===== src/rtl/sw_pkg.sv =====
// sw_pkg: shared definitions for the sw_rr packet switch.
// Holds frame-type codes, the input and arbiter state enums, and the
// ASSERT/NEGATE logic levels.
package sw_pkg;

  localparam logic ASSERT = 1'b1;
  localparam logic NEGATE = 1'b0;

  // Frame type field, top two bits of every frame
  localparam logic [1:0] FT_IDLE = 2'b00;
  localparam logic [1:0] FT_HEAD = 2'b10;
  localparam logic [1:0] FT_BODY = 2'b01;
  localparam logic [1:0] FT_TAIL = 2'b11;

  typedef enum logic {
    IDLE   = 1'b0,
    IN_PKT = 1'b1
  } in_st_t;

  typedef enum logic {
    FREE = 1'b0,
    BUSY = 1'b1
  } arb_st_t;

endpackage


===== src/rtl/sw_fifo.sv =====
// sw_fifo: synchronous frame FIFO with free-slot count.
// Ports: clk, rst (async, active-high), wr/wdata push, rd pop,
//        rdata_c (current front frame), empty_c, free_c (free slots).
// Pointers carry one extra wrap bit so full and empty are distinguishable.
module sw_fifo #(
  parameter int unsigned W     = 10,
  parameter int unsigned DEPTH = 8
) (
  input  logic                       clk,
  input  logic                       rst,
  input  logic                       wr,
  input  logic [W-1:0]               wdata,
  input  logic                       rd,
  output logic [W-1:0]               rdata_c,
  output logic                       empty_c,
  output logic [$clog2(DEPTH):0]     free_c
);

  localparam int unsigned AW = $clog2(DEPTH);

  logic [AW:0]  wptr;
  logic [AW:0]  rptr;
  logic [W-1:0] mem [DEPTH];
  logic         full;

  assign full    = (wptr[AW] != rptr[AW]) && (wptr[AW-1:0] == rptr[AW-1:0]);
  assign empty_c = (wptr == rptr);
  assign free_c  = (AW+1)'(DEPTH) - (wptr - rptr);
  assign rdata_c = mem[rptr[AW-1:0]];

  // Pointer update; writes to a full FIFO and pops of an empty one are ignored
  always_ff @(posedge clk or posedge rst) begin
    if (rst) begin
      wptr <= '0;
      rptr <= '0;
    end else begin
      if (wr && !full)    wptr <= wptr + (AW+1)'(1);
      if (rd && !empty_c) rptr <= rptr + (AW+1)'(1);
    end
  end

  // Storage array, no reset needed
  always_ff @(posedge clk) begin
    if (wr && !full) mem[wptr[AW-1:0]] <= wdata;
  end

endmodule


===== src/rtl/sw_rr.sv =====
// sw_rr: N-port buffered packet switch with per-output round-robin arbiters.
// Ports: clk, rst (async, active-high),
//        i        packed input frames, one per port,
//        o        packed registered output frames, one per port,
//        drop_cnt packed saturating per-input dropped-packet counters.
// Each input admits a whole packet only if its FIFO can hold MAXLEN frames;
// otherwise the packet is discarded and counted.
module sw_rr
  import sw_pkg::*;
#(
  parameter int unsigned NPORTS = 4,
  parameter int unsigned DATAW  = 8,
  parameter int unsigned DEPTH  = 8,
  parameter int unsigned MAXLEN = 4,
  parameter int unsigned CNTW   = 8
) (
  input  logic                           clk,
  input  logic                           rst,
  input  logic [NPORTS*(DATAW+2)-1:0]    i,
  output logic [NPORTS*(DATAW+2)-1:0]    o,
  output logic [NPORTS*CNTW-1:0]         drop_cnt
);

  localparam int unsigned FRMW  = DATAW + 2;
  localparam int unsigned PORTW = $clog2(NPORTS);
  localparam int unsigned AW    = $clog2(DEPTH);
  localparam logic [AW:0] MAXF  = (AW+1)'(MAXLEN);

  logic [FRMW-1:0]               fin   [NPORTS];
  logic [FRMW-1:0]               front [NPORTS];
  logic [AW:0]                   free  [NPORTS];
  logic [NPORTS-1:0]             empty;
  logic [NPORTS-1:0]             rd;
  logic [NPORTS-1:0][NPORTS-1:0] pop_m;

  // Input side: admission FSM, FIFO and drop counter per input
  for (genvar p = 0; p < NPORTS; p++) begin : g_in
    in_st_t            st_q, st_d;
    logic              drop_q, drop_d;
    logic              inc_c, wr_c;
    logic [CNTW-1:0]   cnt_q;
    logic [1:0]        ft;
    logic [NPORTS-1:0] pop_col;

    assign fin[p] = i[p*FRMW +: FRMW];
    assign ft     = fin[p][FRMW-1:DATAW];

    // Gather pop requests from every arbiter for this FIFO
    for (genvar d = 0; d < NPORTS; d++) begin : g_col
      assign pop_col[d] = pop_m[d][p];
    end
    assign rd[p] = |pop_col;

    always_ff @(posedge clk or posedge rst) begin
      if (rst) begin
        st_q   <= IDLE;
        drop_q <= NEGATE;
        cnt_q  <= '0;
      end else begin
        st_q   <= st_d;
        drop_q <= drop_d;
        if (inc_c && (cnt_q != '1)) cnt_q <= cnt_q + CNTW'(1);
      end
    end

    // Admission decision uses pre-edge free count
    always_comb begin
      st_d   = st_q;
      drop_d = drop_q;
      inc_c  = NEGATE;
      case (st_q)
        IDLE: begin
          if (ft == FT_HEAD) begin
            st_d   = IN_PKT;
            drop_d = (free[p] < MAXF);
            inc_c  = drop_d;
          end
        end
        IN_PKT: begin
          if (ft == FT_TAIL) begin
            st_d   = IDLE;
            drop_d = NEGATE;
          end
        end
        default: st_d = IDLE;
      endcase
    end

    // Idle frames and orphan body/tail frames are never written
    always_comb begin
      wr_c = NEGATE;
      case (st_q)
        IDLE:    wr_c = (ft == FT_HEAD) && (free[p] >= MAXF);
        IN_PKT:  wr_c = !drop_q && ((ft == FT_BODY) || (ft == FT_TAIL));
        default: wr_c = NEGATE;
      endcase
    end

    sw_fifo #(
      .W     (FRMW),
      .DEPTH (DEPTH)
    ) u_fifo (
      .clk     (clk),
      .rst     (rst),
      .wr      (wr_c),
      .wdata   (fin[p]),
      .rd      (rd[p]),
      .rdata_c (front[p]),
      .empty_c (empty[p]),
      .free_c  (free[p])
    );

    assign drop_cnt[p*CNTW +: CNTW] = cnt_q;
  end

  // Output side: packet-granular round-robin arbiter per output
  for (genvar d = 0; d < NPORTS; d++) begin : g_arb
    arb_st_t           st_q, st_d;
    logic [PORTW-1:0]  gnt_q, gnt_d, ptr_q, ptr_d;
    logic [FRMW-1:0]   o_q, o_d;
    logic [NPORTS-1:0] req_c, pop_c;
    logic              hit_c;
    int                idx_c;
    logic [PORTW-1:0]  idxw_c;

    // An input requests this output when its FIFO front is a head for d
    for (genvar k = 0; k < NPORTS; k++) begin : g_req
      assign req_c[k] = !empty[k] && (front[k][FRMW-1:DATAW] == FT_HEAD) &&
                        (front[k][PORTW-1:0] == PORTW'(d));
    end

    always_ff @(posedge clk or posedge rst) begin
      if (rst) begin
        st_q  <= FREE;
        gnt_q <= '0;
        ptr_q <= '0;
        o_q   <= '0;
      end else begin
        st_q  <= st_d;
        gnt_q <= gnt_d;
        ptr_q <= ptr_d;
        o_q   <= o_d;
      end
    end

    // Grant first requester at or after ptr; release after the tail pops
    always_comb begin
      st_d   = st_q;
      gnt_d  = gnt_q;
      ptr_d  = ptr_q;
      hit_c  = NEGATE;
      idx_c  = 0;
      idxw_c = '0;
      case (st_q)
        FREE: begin
          for (int k = 0; k < int'(NPORTS); k++) begin
            idx_c  = (int'(ptr_q) + k) % int'(NPORTS);
            idxw_c = PORTW'(idx_c);
            if (!hit_c && req_c[idxw_c]) begin
              hit_c = ASSERT;
              gnt_d = idxw_c;
              st_d  = BUSY;
            end
          end
        end
        BUSY: begin
          if (!empty[gnt_q] && (front[gnt_q][FRMW-1:DATAW] == FT_TAIL)) begin
            st_d  = FREE;
            ptr_d = (int'(gnt_q) == int'(NPORTS) - 1) ? '0 : gnt_q + PORTW'(1);
          end
        end
        default: st_d = FREE;
      endcase
    end

    // Stream the granted FIFO; an empty FIFO mid-packet yields idle
    always_comb begin
      o_d   = {FT_IDLE, DATAW'(0)};
      pop_c = '0;
      if ((st_q == BUSY) && !empty[gnt_q]) begin
        o_d          = front[gnt_q];
        pop_c[gnt_q] = ASSERT;
      end
    end

    assign pop_m[d]             = pop_c;
    assign o[d*FRMW +: FRMW]    = o_q;
  end

endmodule


===== config.mk =====
export PLATFORM = ihp-sg13g2
export DESIGN_NAME = sw_rr
export DESIGN_NICKNAME = d
export VERILOG_FILES = /design/src/rtl/sw_pkg.sv /design/src/rtl/sw_fifo.sv /design/src/rtl/sw_rr.sv
export SDC_FILE = /design/constraint.sdc
export NUM_CORES = 1
export LEC_CHECK = 0
export BUFFER_PORTS_ARGS = -buffer_cell sg13g2_buf_4
export CORE_MARGIN = 20
export CORE_UTILIZATION = 40
export CTS_BUF_LIST = sg13g2_buf_8
export CTS_CLUSTER_DIAMETER = 120
export DETAILED_ROUTE_END_ITERATION = 16
export PLACE_DENSITY_LB_ADDON = 0.08
export SLEW_MARGIN = 40
export SYNTH_ARGS = -nofsm -noshare
export SYNTH_HDL_FRONTEND = slang
export SYNTH_HIERARCHICAL = 1
export SYNTH_SLANG_ARGS = --single-unit

===== constraint.sdc =====
create_clock -name clk -period 7.41 [get_ports clk]
set_input_delay 1.482 -clock clk [delete_from_list [all_inputs] [get_ports clk]]
set_output_delay 1.482 -clock clk [all_outputs]
set_load 0.005 [all_outputs]

==> results of run 1 <==
layer usage:
| layer | GRT usage, % | wire length, µm |
|---|---|---|
| Metal2 | 16.4 | 37100 |
| Metal3 | 13.5 | 37000 |
| Metal4 | 0.00641 | 456 |
| Metal5 | 0.00517 | 9 |
area by class of cell:
cell class	count	area, µm²
repair buffers	235	2530
fillers	5758	55500
flip-flops and latches	452	22100
multi-input cells	1034	17300
inverters	70	381
clock inverters	3	18.1
clock buffers	81	1910
tie cells	320	2320
layout by cell type, fill, tap and decap left out, types with 2 or more instances in the layout:
cell        n
buf_4     113
nand2_1    45
nor2b_2     2
mux2_1    373
nor2_1     48
buf_1     122
nor4_2     30
and3_1      4
nand2b_1   19
or3_1      17
or4_1       9
or4_2       2
nand2b_2    2
buf_8      81
o21ai_1    50
nor4_1     15
nand4_1    10
nor3_1     23
or2_1      10
inv_1      72
dfrbpq_1  452
nand3_1    39
nand3b_1   17
xnor2_1    46
nor2b_1    64
a21o_1      6
xor2_1     27
mux4_1    124
tiehi     320
a22oi_1     6
and2_1      6
a21oi_1    26
a221oi_1   10
power by group:
group | switching, mW | internal [mW]
sequential | 0.451 | 4.86
combinational | 1.80 | 2.16
clock | 0.629 | 0.805
total | 2.88 | 7.83
flip-flops by register name, summed over array words and instances, names as in the netlist, 8 cells and up:
| name | cells |
|---|---|
| g_arb.o_q | 40 |
| g_in.u_fifo/wptr | 16 |
| g_in.u_fifo/rptr | 16 |
| g_arb.ptr_q | 8 |
| g_in.u_fifo/mem | 320 |
| g_in.cnt_q | 32 |
| g_arb.gnt_q | 8 |
worst max-delay path by stage:
stage / depth (start not counted) / end
2_1_floorplan: 1 / g_arb[0].gnt_q[0]$_DFFE_PP0P_
3_3_place_gp: 8 / g_in[2].u_fifo/mem[7][5]$_DFFE_PP_
3_5_place_dp: 8 / g_in[2].u_fifo/mem[7][4]$_DFFE_PP_
4_1_cts: 8 / g_in[2].u_fifo/mem[7][7]$_DFFE_PP_
5_1_grt: 12 / g_in[2].u_fifo/mem[7][6]$_DFFE_PP_
6_report: 8 / g_in[2].u_fifo/mem[7][4]$_DFFE_PP_
worst max-delay path: stages:
cell,delay [ns]
buf_4,0.08
nand2b_1,0.10
nand3b_1,0.13
o21ai_1,0.14
nand4_1,0.30
nor2_1,0.38
buf_1,0.32
mux2_1,0.22
per-stage QoR:
| stage | worst slack, ns | std cells | area, µm² | power [mW] | hold WS (ns) |
|---|---|---|---|---|---|
| 5_1_grt | 4.34 | 2195 | 46600 | 11.3 | 0.302 |
| 3_3_place_gp | 4.12 | 2111 | 44700 | 9.29 | 0.281 |
| 3_5_place_dp | 4.06 | 2111 | 44700 | 9.34 | 0.286 |
| 2_1_floorplan | 4.00 | 1989 | 43800 | 8.39 | 0.271 |
| 6_report | 4.52 | 2195 | 46600 | 10.7 | 0.289 |
| 4_1_cts | 4.48 | 2195 | 46600 | 10.8 | 0.295 |
==> flow_metrics.env, run 1 <==
export IMPL_netlist_instances=1673
export IMPL_taps=0
export IMPL_drt_iter0_drc=549
export IMPL_io_buffers=113
export IMPL_cts_root_buf="buf_8"
export IMPL_die_area_mm2=0.131
export IMPL_irDropWorstVdd_v=0.00477
export IMPL_cp_start_kind="primary input"
export IMPL_grt_max_degree=17
export IMPL_drc=0
export IMPL_grt_pass1_vias=15100
export IMPL_grt_pass1_wl_mm=112
export IMPL_grt_ovfl_total=0
export IMPL_clk_pin_slew_ns=0.03
export IMPL_rows=84
export IMPL_drtPass1Iterations=4
export IMPL_cts_setup_buffers=0
export IMPL_violations="max-fanout violations"
export IMPL_via_per_inst=6.24
export IMPL_cts_sinks=452
export IMPL_routed_wirelength_mm=74.6
export IMPL_die_x_um=362
export IMPL_place_congestion=0.515
export IMPL_hold_path_end="g_in[2].cnt_q[4]$_DFFE_PP0P_"
export IMPL_post_drt_wl_per_cell_um=34.0
export IMPL_reg2reg_slack_ns=4.66
export IMPL_vias=13700
export IMPL_leakage_nw=3760
export IMPL_num_antenna_cells=0
export IMPL_hpwlAfterDp_mm=55.8
export IMPL_crit_type="in2reg"
export IMPL_num_io_pins=114
export IMPL_core_area_mm2=0.102
export IMPL_worst_r2r_cell_count=12
export IMPL_synth_warnings=7
export IMPL_rr_endpoint="g_in[2].u_fifo/mem[7][4]$_DFFE_PP_"
export IMPL_cts_tree="done"
export IMPL_hold_class="reg2reg"
export IMPL_status="finished, violations left"
export IMPL_cp_max_fo=7
export IMPL_area_growth_pct=12.3
export IMPL_hold_viol_final=0
export IMPL_grt_total_usage_pct=7.42
export IMPL_slew_violations=0
export IMPL_clock_skew_ns=0.0127
export IMPL_whs_path_depth=1
export IMPL_arrival_ns=3.14
export IMPL_startpoint="i[29]"
export IMPL_initial_core_util_pct=40.7
export IMPL_drv_fanout=1
export IMPL_final_period_utilization_pct=38.9
export IMPL_synth_area_per_cell_um2=24.8
export IMPL_setup_viol_count_final=0
export IMPL_cellPowerDensity_mw_per_mm2=230
export IMPL_mappedNetlistArea_mm2=0.0415
export IMPL_relSlewSlack_pct=81.4
export IMPL_required_ns=7.66
export IMPL_grt_setup_unrepaired="no"
export IMPL_cap_violations=0
export IMPL_drive_above_1_share_pct=10.7
export IMPL_ctsHoldBuffers=0
export IMPL_hp_start="g_in[2].cnt_q[4]$_DFFE_PP0P_"
export IMPL_fmax_ghz=0.347
export IMPL_htreeDepth=4
export IMPL_period_needed_ns=2.89
export IMPL_end_kind="flip-flop"
export IMPL_ant_nets=0
export IMPL_finish_utilization_pct=45.7
export IMPL_antenna_found_initial=0
export IMPL_clk_latency_ns=0.37
export IMPL_fin_tns_setup_ns=0
export IMPL_max_clock_path_buffers=3
export IMPL_cts_buffers=74
export IMPL_worstMarginPinSlew_ns=0.466
export IMPL_r2r_start="g_in[2].u_fifo/rptr[1]$_DFFE_PP0P_"
export IMPL_fin_nets=2229
export IMPL_die_y_um=362
export IMPL_cts_resized=0
Note: power is estimated with default switching activity, not from simulation.
==> inputs of run 2 (changes only) <==
--- a/config.mk
+++ b/config.mk
@@ -5,6 +5,7 @@
 export SDC_FILE = /design/constraint.sdc
 export NUM_CORES = 1
 export LEC_CHECK = 0
+export ABC_AREA = 1
 export BUFFER_PORTS_ARGS = -buffer_cell sg13g2_buf_4
 export CORE_MARGIN = 20
 export CORE_UTILIZATION = 40
==> constraint.sdc (replaced) <==
create_clock -name clk -period 2.8 [get_ports clk]
set_input_delay 0.56 -clock clk [delete_from_list [all_inputs] [get_ports clk]]
set_output_delay 0.56 -clock clk [all_outputs]
set_load 0.005 [all_outputs]
==> run 2 against run 1 <==
Against the previous run:
- the flow still finishes with violations (max-fanout violations)
- die area decreased by 0.50%
- cell count increased by 43%
- global-route usage increased by 1.6 points
- combinational power increased to 2.5 times the previous value
- sequential share of layout area decreased by 0.68 points
- count of clock-buffer cells in the layout unchanged
- critical path type is now reg2reg
- largest cell class unchanged
==> flow_metrics.env, run 2 <==
export IMPL_status="finished, violations left"
export IMPL_violations="max-fanout violations"
export IMPL_total_power_mw=27.8
export IMPL_initial_core_util_pct=40.6
export IMPL_slew_violations=0
export IMPL_cts_resized=0
export IMPL_required_ns=3.06
export IMPL_cp_max_fo=8
export IMPL_crit_end="g_arb[3].gnt_q[1]$_DFFE_PP0P_"
export IMPL_setup_viol_count_final=0
export IMPL_grt_pass1_wl_mm=138
export IMPL_power_frac_seq_pct=50.2
export IMPL_largest_reg_flops=320
export IMPL_final_cell_mix="nand2_1 (591), dfrbpq_1 (452), o21ai_1 (322)"
export IMPL_ant_nets=0
export IMPL_grt_setup_unrepaired="no"
export IMPL_max_clock_path_buffers=3
export IMPL_clk_pin_slew_ns=0.03
export IMPL_cts_setup_buffers=0
export IMPL_cellPowerDensity_mw_per_mm2=587
export IMPL_final_cells=3144
export IMPL_netlist_instances=2583
export IMPL_cts_buffers=74
export IMPL_placed_cells=3062
export IMPL_cp_slowest_cell="o21ai_1"
export IMPL_cap_violations=0
export IMPL_num_antenna_cells=0
export IMPL_drtPass1Iterations=5
export IMPL_routed_wirelength_mm=90.9
export IMPL_grt_max_degree=17
export IMPL_taps=0
export IMPL_crit_family="simple AND/OR/NAND/NOR gates"
export IMPL_die_x_um=361
export IMPL_antenna_found_initial=0
export IMPL_area_growth_pct=14.6
export IMPL_num_io_pins=114
export IMPL_grt_ovfl_total=0
export IMPL_dpl_cell_area_mm2=0.0454
export IMPL_power_frac_clock_pct=13.7
export IMPL_irDropWorstVdd_v=0.0176
export IMPL_core_area_mm2=0.102
export IMPL_grt_pass1_vias=19700
export IMPL_crit_type="reg2reg"
export IMPL_post_drt_wl_per_cell_um=28.9
export IMPL_synth_warnings=7
export IMPL_worstMarginPinSlew_ns=0.568
export IMPL_startpoint="g_in[0].u_fifo/rptr[0]$_DFFE_PP0P_"
export IMPL_cts_sinks=452
export IMPL_die_area_mm2=0.131
export IMPL_whs_ns=0.287
export IMPL_die_y_um=361
export IMPL_r2r_start="g_in[0].u_fifo/rptr[0]$_DFFE_PP0P_"
export IMPL_finish_utilization_pct=46.5
export IMPL_rr_endpoint="g_arb[3].gnt_q[1]$_DFFE_PP0P_"
export IMPL_hpwlAfterDp_mm=70.9
export IMPL_period_needed_ns=2.51
export IMPL_leakage_nw=3620
export IMPL_dp_slack_ns=0.367
export IMPL_crit_buf_inv=3
export IMPL_reg2reg_slack_ns=0.29
export IMPL_fin_nets=3180
export IMPL_final_common_cell="nand2_1"
export IMPL_worst_r2r_cell_count=15
export IMPL_end_kind="flip-flop"
export IMPL_switchingPower_mw=9.29
export IMPL_synth_area_per_cell_um2=16.0
export IMPL_drt_iter0_drc=1239
export IMPL_p_int_mw=18.5
export IMPL_fin_area_mm2=0.0473
export IMPL_fin_ws_ns=0.292
export IMPL_rows=84
export IMPL_via_per_inst=6.15
export IMPL_swShare_pct=33.4
export IMPL_io_buffers=113
export IMPL_htreeDepth=4
export IMPL_hold_viol_final=0
export IMPL_cp_cell_sequence="nand2_1, inv_1, buf_1, a221oi_1, o21ai_1, buf_1, nand3_1, nand2_2, nor2b_2, nand2_1, nand2b_2, nand3_1, nor2_1, nor2_1, a21oi_2"
export IMPL_relSlewSlack_pct=77.4
export IMPL_arrival_ns=2.76
export IMPL_cts_root_buf="buf_8"
export IMPL_cp_start_kind="flip-flop"
export IMPL_worst_path_stages=15
export IMPL_grt_total_usage_pct=9.01
export IMPL_mappedNetlistArea_mm2=0.0413
export IMPL_slowest_delay_ns=0.39
export IMPL_clk_latency_ns=0.38
export IMPL_place_congestion=0.537
export IMPL_hold_class="reg2reg"
export IMPL_fin_tns_setup_ns=0
export IMPL_clock_skew_ns=0.0147
export IMPL_drc=0
export IMPL_comb_power_share_pct=36.1
export IMPL_final_period_utilization_pct=89.6
export IMPL_drv_fanout=1
export IMPL_drive_above_1_share_pct=8.81
export IMPL_vias=19300
export IMPL_ctsHoldBuffers=0
export IMPL_cts_tree="done"
export IMPL_fmax_ghz=0.399
## run 2: power groups by stage
stage,logic [mW],clock network (mW),registers [mW]
after floorplan,6.92,0,13.5
after global placement,9.78,0,14.0
after detailed placement,9.94,0,14.1
after CTS,10.0,3.89,14.0
after global routing,11.2,4.13,14.2
final,10.0,3.81,13.9
## run 2: layout make-up
class                      instances  area, µm²
inverter                         199       1130
fill                            6092      54500
sequential                       452      22100
clock buffer                      81       1910
timing repair buffer             323       3180
clock inverter                     1       10.9
multi-input combinational       1768      16600
tie                              320       2320
## run 2: worst min path at each step
stage	start	end	slack, ns	cells past startpoint
after floorplan	g_in[0].u_fifo/mem[0][7]$_DFFE_PP_	g_in[0].u_fifo/mem[0][7]$_DFFE_PP_	0.27	2
after global placement	g_in[2].u_fifo/mem[1][8]$_DFFE_PP_	g_in[2].u_fifo/mem[1][8]$_DFFE_PP_	0.28	2
after detailed placement	g_in[2].u_fifo/mem[3][5]$_DFFE_PP_	g_in[2].u_fifo/mem[3][5]$_DFFE_PP_	0.28	2
after CTS	g_in[3].u_fifo/mem[6][6]$_DFFE_PP_	g_in[3].u_fifo/mem[6][6]$_DFFE_PP_	0.29	2
after global routing	g_in[3].u_fifo/mem[0][5]$_DFFE_PP_	g_in[3].u_fifo/mem[0][5]$_DFFE_PP_	0.30	2
final	g_in[3].u_fifo/mem[4][3]$_DFFE_PP_	g_in[3].u_fifo/mem[4][3]$_DFFE_PP_	0.29	2
## run 2: metal layers
layer / global-route usage, % / part of all wire (%) / up-vias / wire length [µm]
Metal1: - / - / 9952 / -
Metal2: 20.4 / 48 / 8867 / 43700
Metal3: 15.8 / 49 / 503 / 44400
Metal4: 0.190 / 3.0 / 10 / 2740
Metal5: 0 / 0.042 / - / 38
## run 2: tightest hold or removal path, stage by stage (launching register included)
cell and delay, ns:
dfrbpq_1 0.17, nand2_1 0.04, o21ai_1 0.04
==> inputs of run 3 (changes only) <==
--- a/config.mk
+++ b/config.mk
@@ -8,7 +8,7 @@
 export ABC_AREA = 1
 export BUFFER_PORTS_ARGS = -buffer_cell sg13g2_buf_4
 export CORE_MARGIN = 20
-export CORE_UTILIZATION = 40
+export CORE_UTILIZATION = 55
 export CTS_BUF_LIST = sg13g2_buf_8
 export CTS_CLUSTER_DIAMETER = 120
 export DETAILED_ROUTE_END_ITERATION = 16
==> constraint.sdc (replaced) <==
create_clock -name clk -period 2.3 [get_ports clk]
set_input_delay 0.46 -clock clk [delete_from_list [all_inputs] [get_ports clk]]
set_output_delay 0.46 -clock clk [all_outputs]
set_load 0.005 [all_outputs]
==> run 3 against run 2 <==
Against the previous run:
- the flow still finishes with violations (max-fanout violations)
- core utilization grew 19 points
- largest cell class unchanged
- worst setup slack worse by 0.15 ns
- critical path depth rose by 3
- largest power group unchanged
- hold slack improved by 0.00060 ns
- critical endpoint unchanged
- wire length decreased by 3.0%
- fmax increased by 16%
==> flow_metrics.env, run 3 (synthesized netlist as in run 2, its figures left out) <==
export IMPL_max_clock_path_buffers=3
export IMPL_nFillCells=3735
export IMPL_drt_iter0_drc=1112
export IMPL_grt_max_degree=17
export IMPL_dr_wl_metal3_mm=40.0
export IMPL_final_common_cell="nand2_1"
export IMPL_cp_start_kind="flip-flop"
export IMPL_num_antenna_cells=0
export IMPL_worst_r2r_cell_count=18
export IMPL_grt_setup_unrepaired="yes"
export IMPL_taps=0
export IMPL_metal4_length_mm=4.16
export IMPL_num_io_pins=114
export IMPL_leakage_nw=1830
export IMPL_required_ns=2.52
export IMPL_io_buffers=113
export IMPL_worstMarginPinSlew_ns=0.508
export IMPL_clk_latency_ns=0.35
export IMPL_cp_cell_sequence="inv_1, buf_1, o21ai_1, a21oi_1, a221oi_1, a22oi_1, inv_4, nor3_2, buf_2, nand3_1, nand2_2, nor2b_2, nand2_1, nand2_2, nand3_1, nand3_1, nand3_1, a21oi_2"
export IMPL_antenna_found_initial=0
export IMPL_slowest_delay_ns=0.20
export IMPL_die_y_um=314
export IMPL_area_sequential_mm2=0.0221
export IMPL_cts_sinks=452
export IMPL_startpoint="g_in[0].u_fifo/rptr[1]$_DFFE_PP0P_"
export IMPL_wl_metal2_mm=43.7
export IMPL_cp_slowest_cell="dfrbpq_1"
export IMPL_rows=71
export IMPL_initial_core_util_pct=56.2
export IMPL_drtPass1Iterations=5
export IMPL_cts_root_buf="buf_8"
export IMPL_rr_endpoint="g_arb[3].gnt_q[1]$_DFFE_PP0P_"
export IMPL_r2r_start="g_in[0].u_fifo/rptr[1]$_DFFE_PP0P_"
export IMPL_drv_fanout=1
export IMPL_violations="max-fanout violations"
export IMPL_period_needed_ns=2.16
export IMPL_crit_type="reg2reg"
export IMPL_cts_buffers=74
export IMPL_cp_max_fo=7
export IMPL_dpl_cell_area_mm2=0.0459
export IMPL_area_growth_pct=16.8
export IMPL_drive_above_1_share_pct=10.6
export IMPL_hpwlAfterDp_mm=69.7
export IMPL_clock_skew_ns=0.0177
export IMPL_fmax_ghz=0.463
export IMPL_cts_tree="done"
export IMPL_die_x_um=314
export IMPL_final_period_utilization_pct=93.8
export IMPL_grt_ovfl_total=0
export IMPL_hold_viol_final=0
export IMPL_post_drt_wl_per_cell_um=27.3
export IMPL_htreeDepth=4
export IMPL_status="finished, violations left"
export IMPL_arrival_ns=2.38
export IMPL_fin_area_mm2=0.0482
export IMPL_clk_pin_slew_ns=0.03
export IMPL_routed_wirelength_mm=88.1
export IMPL_cellPowerDensity_mw_per_mm2=711
export IMPL_cap_violations=0
export IMPL_reg2reg_slack_ns=0.14
export IMPL_multi_input_area_mm2=0.0167
export IMPL_whs_ns=0.287
export IMPL_grt_total_usage_pct=11.5
export IMPL_core_area_mm2=0.0734
export IMPL_grt_pass1_vias=19600
export IMPL_largest_reg_flops=320
export IMPL_place_congestion=0.533
export IMPL_worst_path_most_repeated_cell="nand3_1"
export IMPL_slew_violations=0
export IMPL_irDropWorstVdd_v=0.0377
export IMPL_ant_nets=0
export IMPL_grt_pass1_wl_mm=135
export IMPL_hold_class="reg2reg"
export IMPL_setup_viol_count_final=0
export IMPL_final_cell_mix="nand2_1 (583), dfrbpq_1 (450), o21ai_1 (322)"
export IMPL_via_per_inst=6.20
export IMPL_drc=0
export IMPL_ctsHoldBuffers=0
export IMPL_end_kind="flip-flop"
export IMPL_crit_end="g_arb[3].gnt_q[1]$_DFFE_PP0P_"
export IMPL_vias=20000
export IMPL_relSlewSlack_pct=79.7
export IMPL_fin_nets=3268
export IMPL_die_area_mm2=0.0986
## run 3: cell types whose count changed in the layout (fill, tap and decap cells not counted), sizes merged
cell / before / now
buf: 404 / 492
## run 3: layout make-up
| class | count | area share [%] |
|---|---|---|
| Inverter | 199 | 2.36 |
| Clock buffer | 81 | 3.96 |
| Multi-Input combinational cell | 1768 | 34.6 |
| Sequential cell | 452 | 45.9 |
| Clock inverter | 1 | 0.0226 |
| Tie cell | 320 | 4.82 |
| Timing Repair Buffer | 411 | 8.31 |
## run 3: repair_timing
item,CTS,global route
resized for setup,0,29
setup buffers,0,33
endpoints found under the setup margin,0,133
## run 3: worst min path at each step
stage	slack, ns	cells after the start	startpoint	end
after floorplan	0.27	2	g_in[0].u_fifo/mem[0][7]$_DFFE_PP_	g_in[0].u_fifo/mem[0][7]$_DFFE_PP_
final	0.29	1	g_in[0].u_fifo/rptr[3]$_DFFE_PP0P_	g_in[0].u_fifo/rptr[3]$_DFFE_PP0P_
after detailed placement	0.28	2	g_in[3].u_fifo/mem[6][2]$_DFFE_PP_	g_in[3].u_fifo/mem[6][2]$_DFFE_PP_
after global placement	0.28	2	g_in[3].u_fifo/mem[4][9]$_DFFE_PP_	g_in[3].u_fifo/mem[4][9]$_DFFE_PP_
after global routing	0.25	3	i[23]	g_in[2].u_fifo/mem[6][3]$_DFFE_PP_
after CTS	0.23	2	i[39]	g_in[3].st_q$_DFF_PP0_
## run 3: worst max-delay path, delay by kind of cell, from the launching register on
kind            cells  cell delay, ns
compound gates      5            0.45
flops               1            0.20
simple gates        9            0.89
buf+inv             4            0.51
## run 3: power breakdown
| group | switching, mW | internal [mW] | total (mW) |
|---|---|---|---|
| Clock | 1.97 | 2.59 | 4.56 |
| Sequential | 1.53 | 15.5 | 17.0 |
| Combinational | 7.88 | 4.79 | 12.7 |
| Total | 11.4 | 22.9 | 34.3 |
## run 3: routing by layer
layer / GRT usage (%) / vias to the layer above / share of wire, %
Metal1: - / 10100 / -
Metal2: 27.7 / 9188 / 50
Metal4: 0.364 / 30 / 4.7
Metal3: 18.8 / 707 / 45
Metal5: 0.0694 / - / 0.33
## run 3: metrics by stage
| stage | power (mW) | instances | TNS, ns | utilization (%) | worst slack [ns] |
|---|---|---|---|---|---|
| 5_1_grt | 36.2 | 3232 | -0.0750 | 65.7 | -0.0170 |
| 4_1_cts | 33.9 | 3199 | 0 | 65.2 | 0.0591 |
| 3_3_place_gp | 28.8 | 3116 | 0 | 62.6 | 0.153 |
| 2_1_floorplan | 24.8 | 2899 | 0 | - | 0.286 |
| 3_5_place_dp | 29.3 | 3117 | 0 | 62.6 | 0.0736 |
| 6_report | 34.3 | 3232 | 0 | 65.7 | 0.142 |
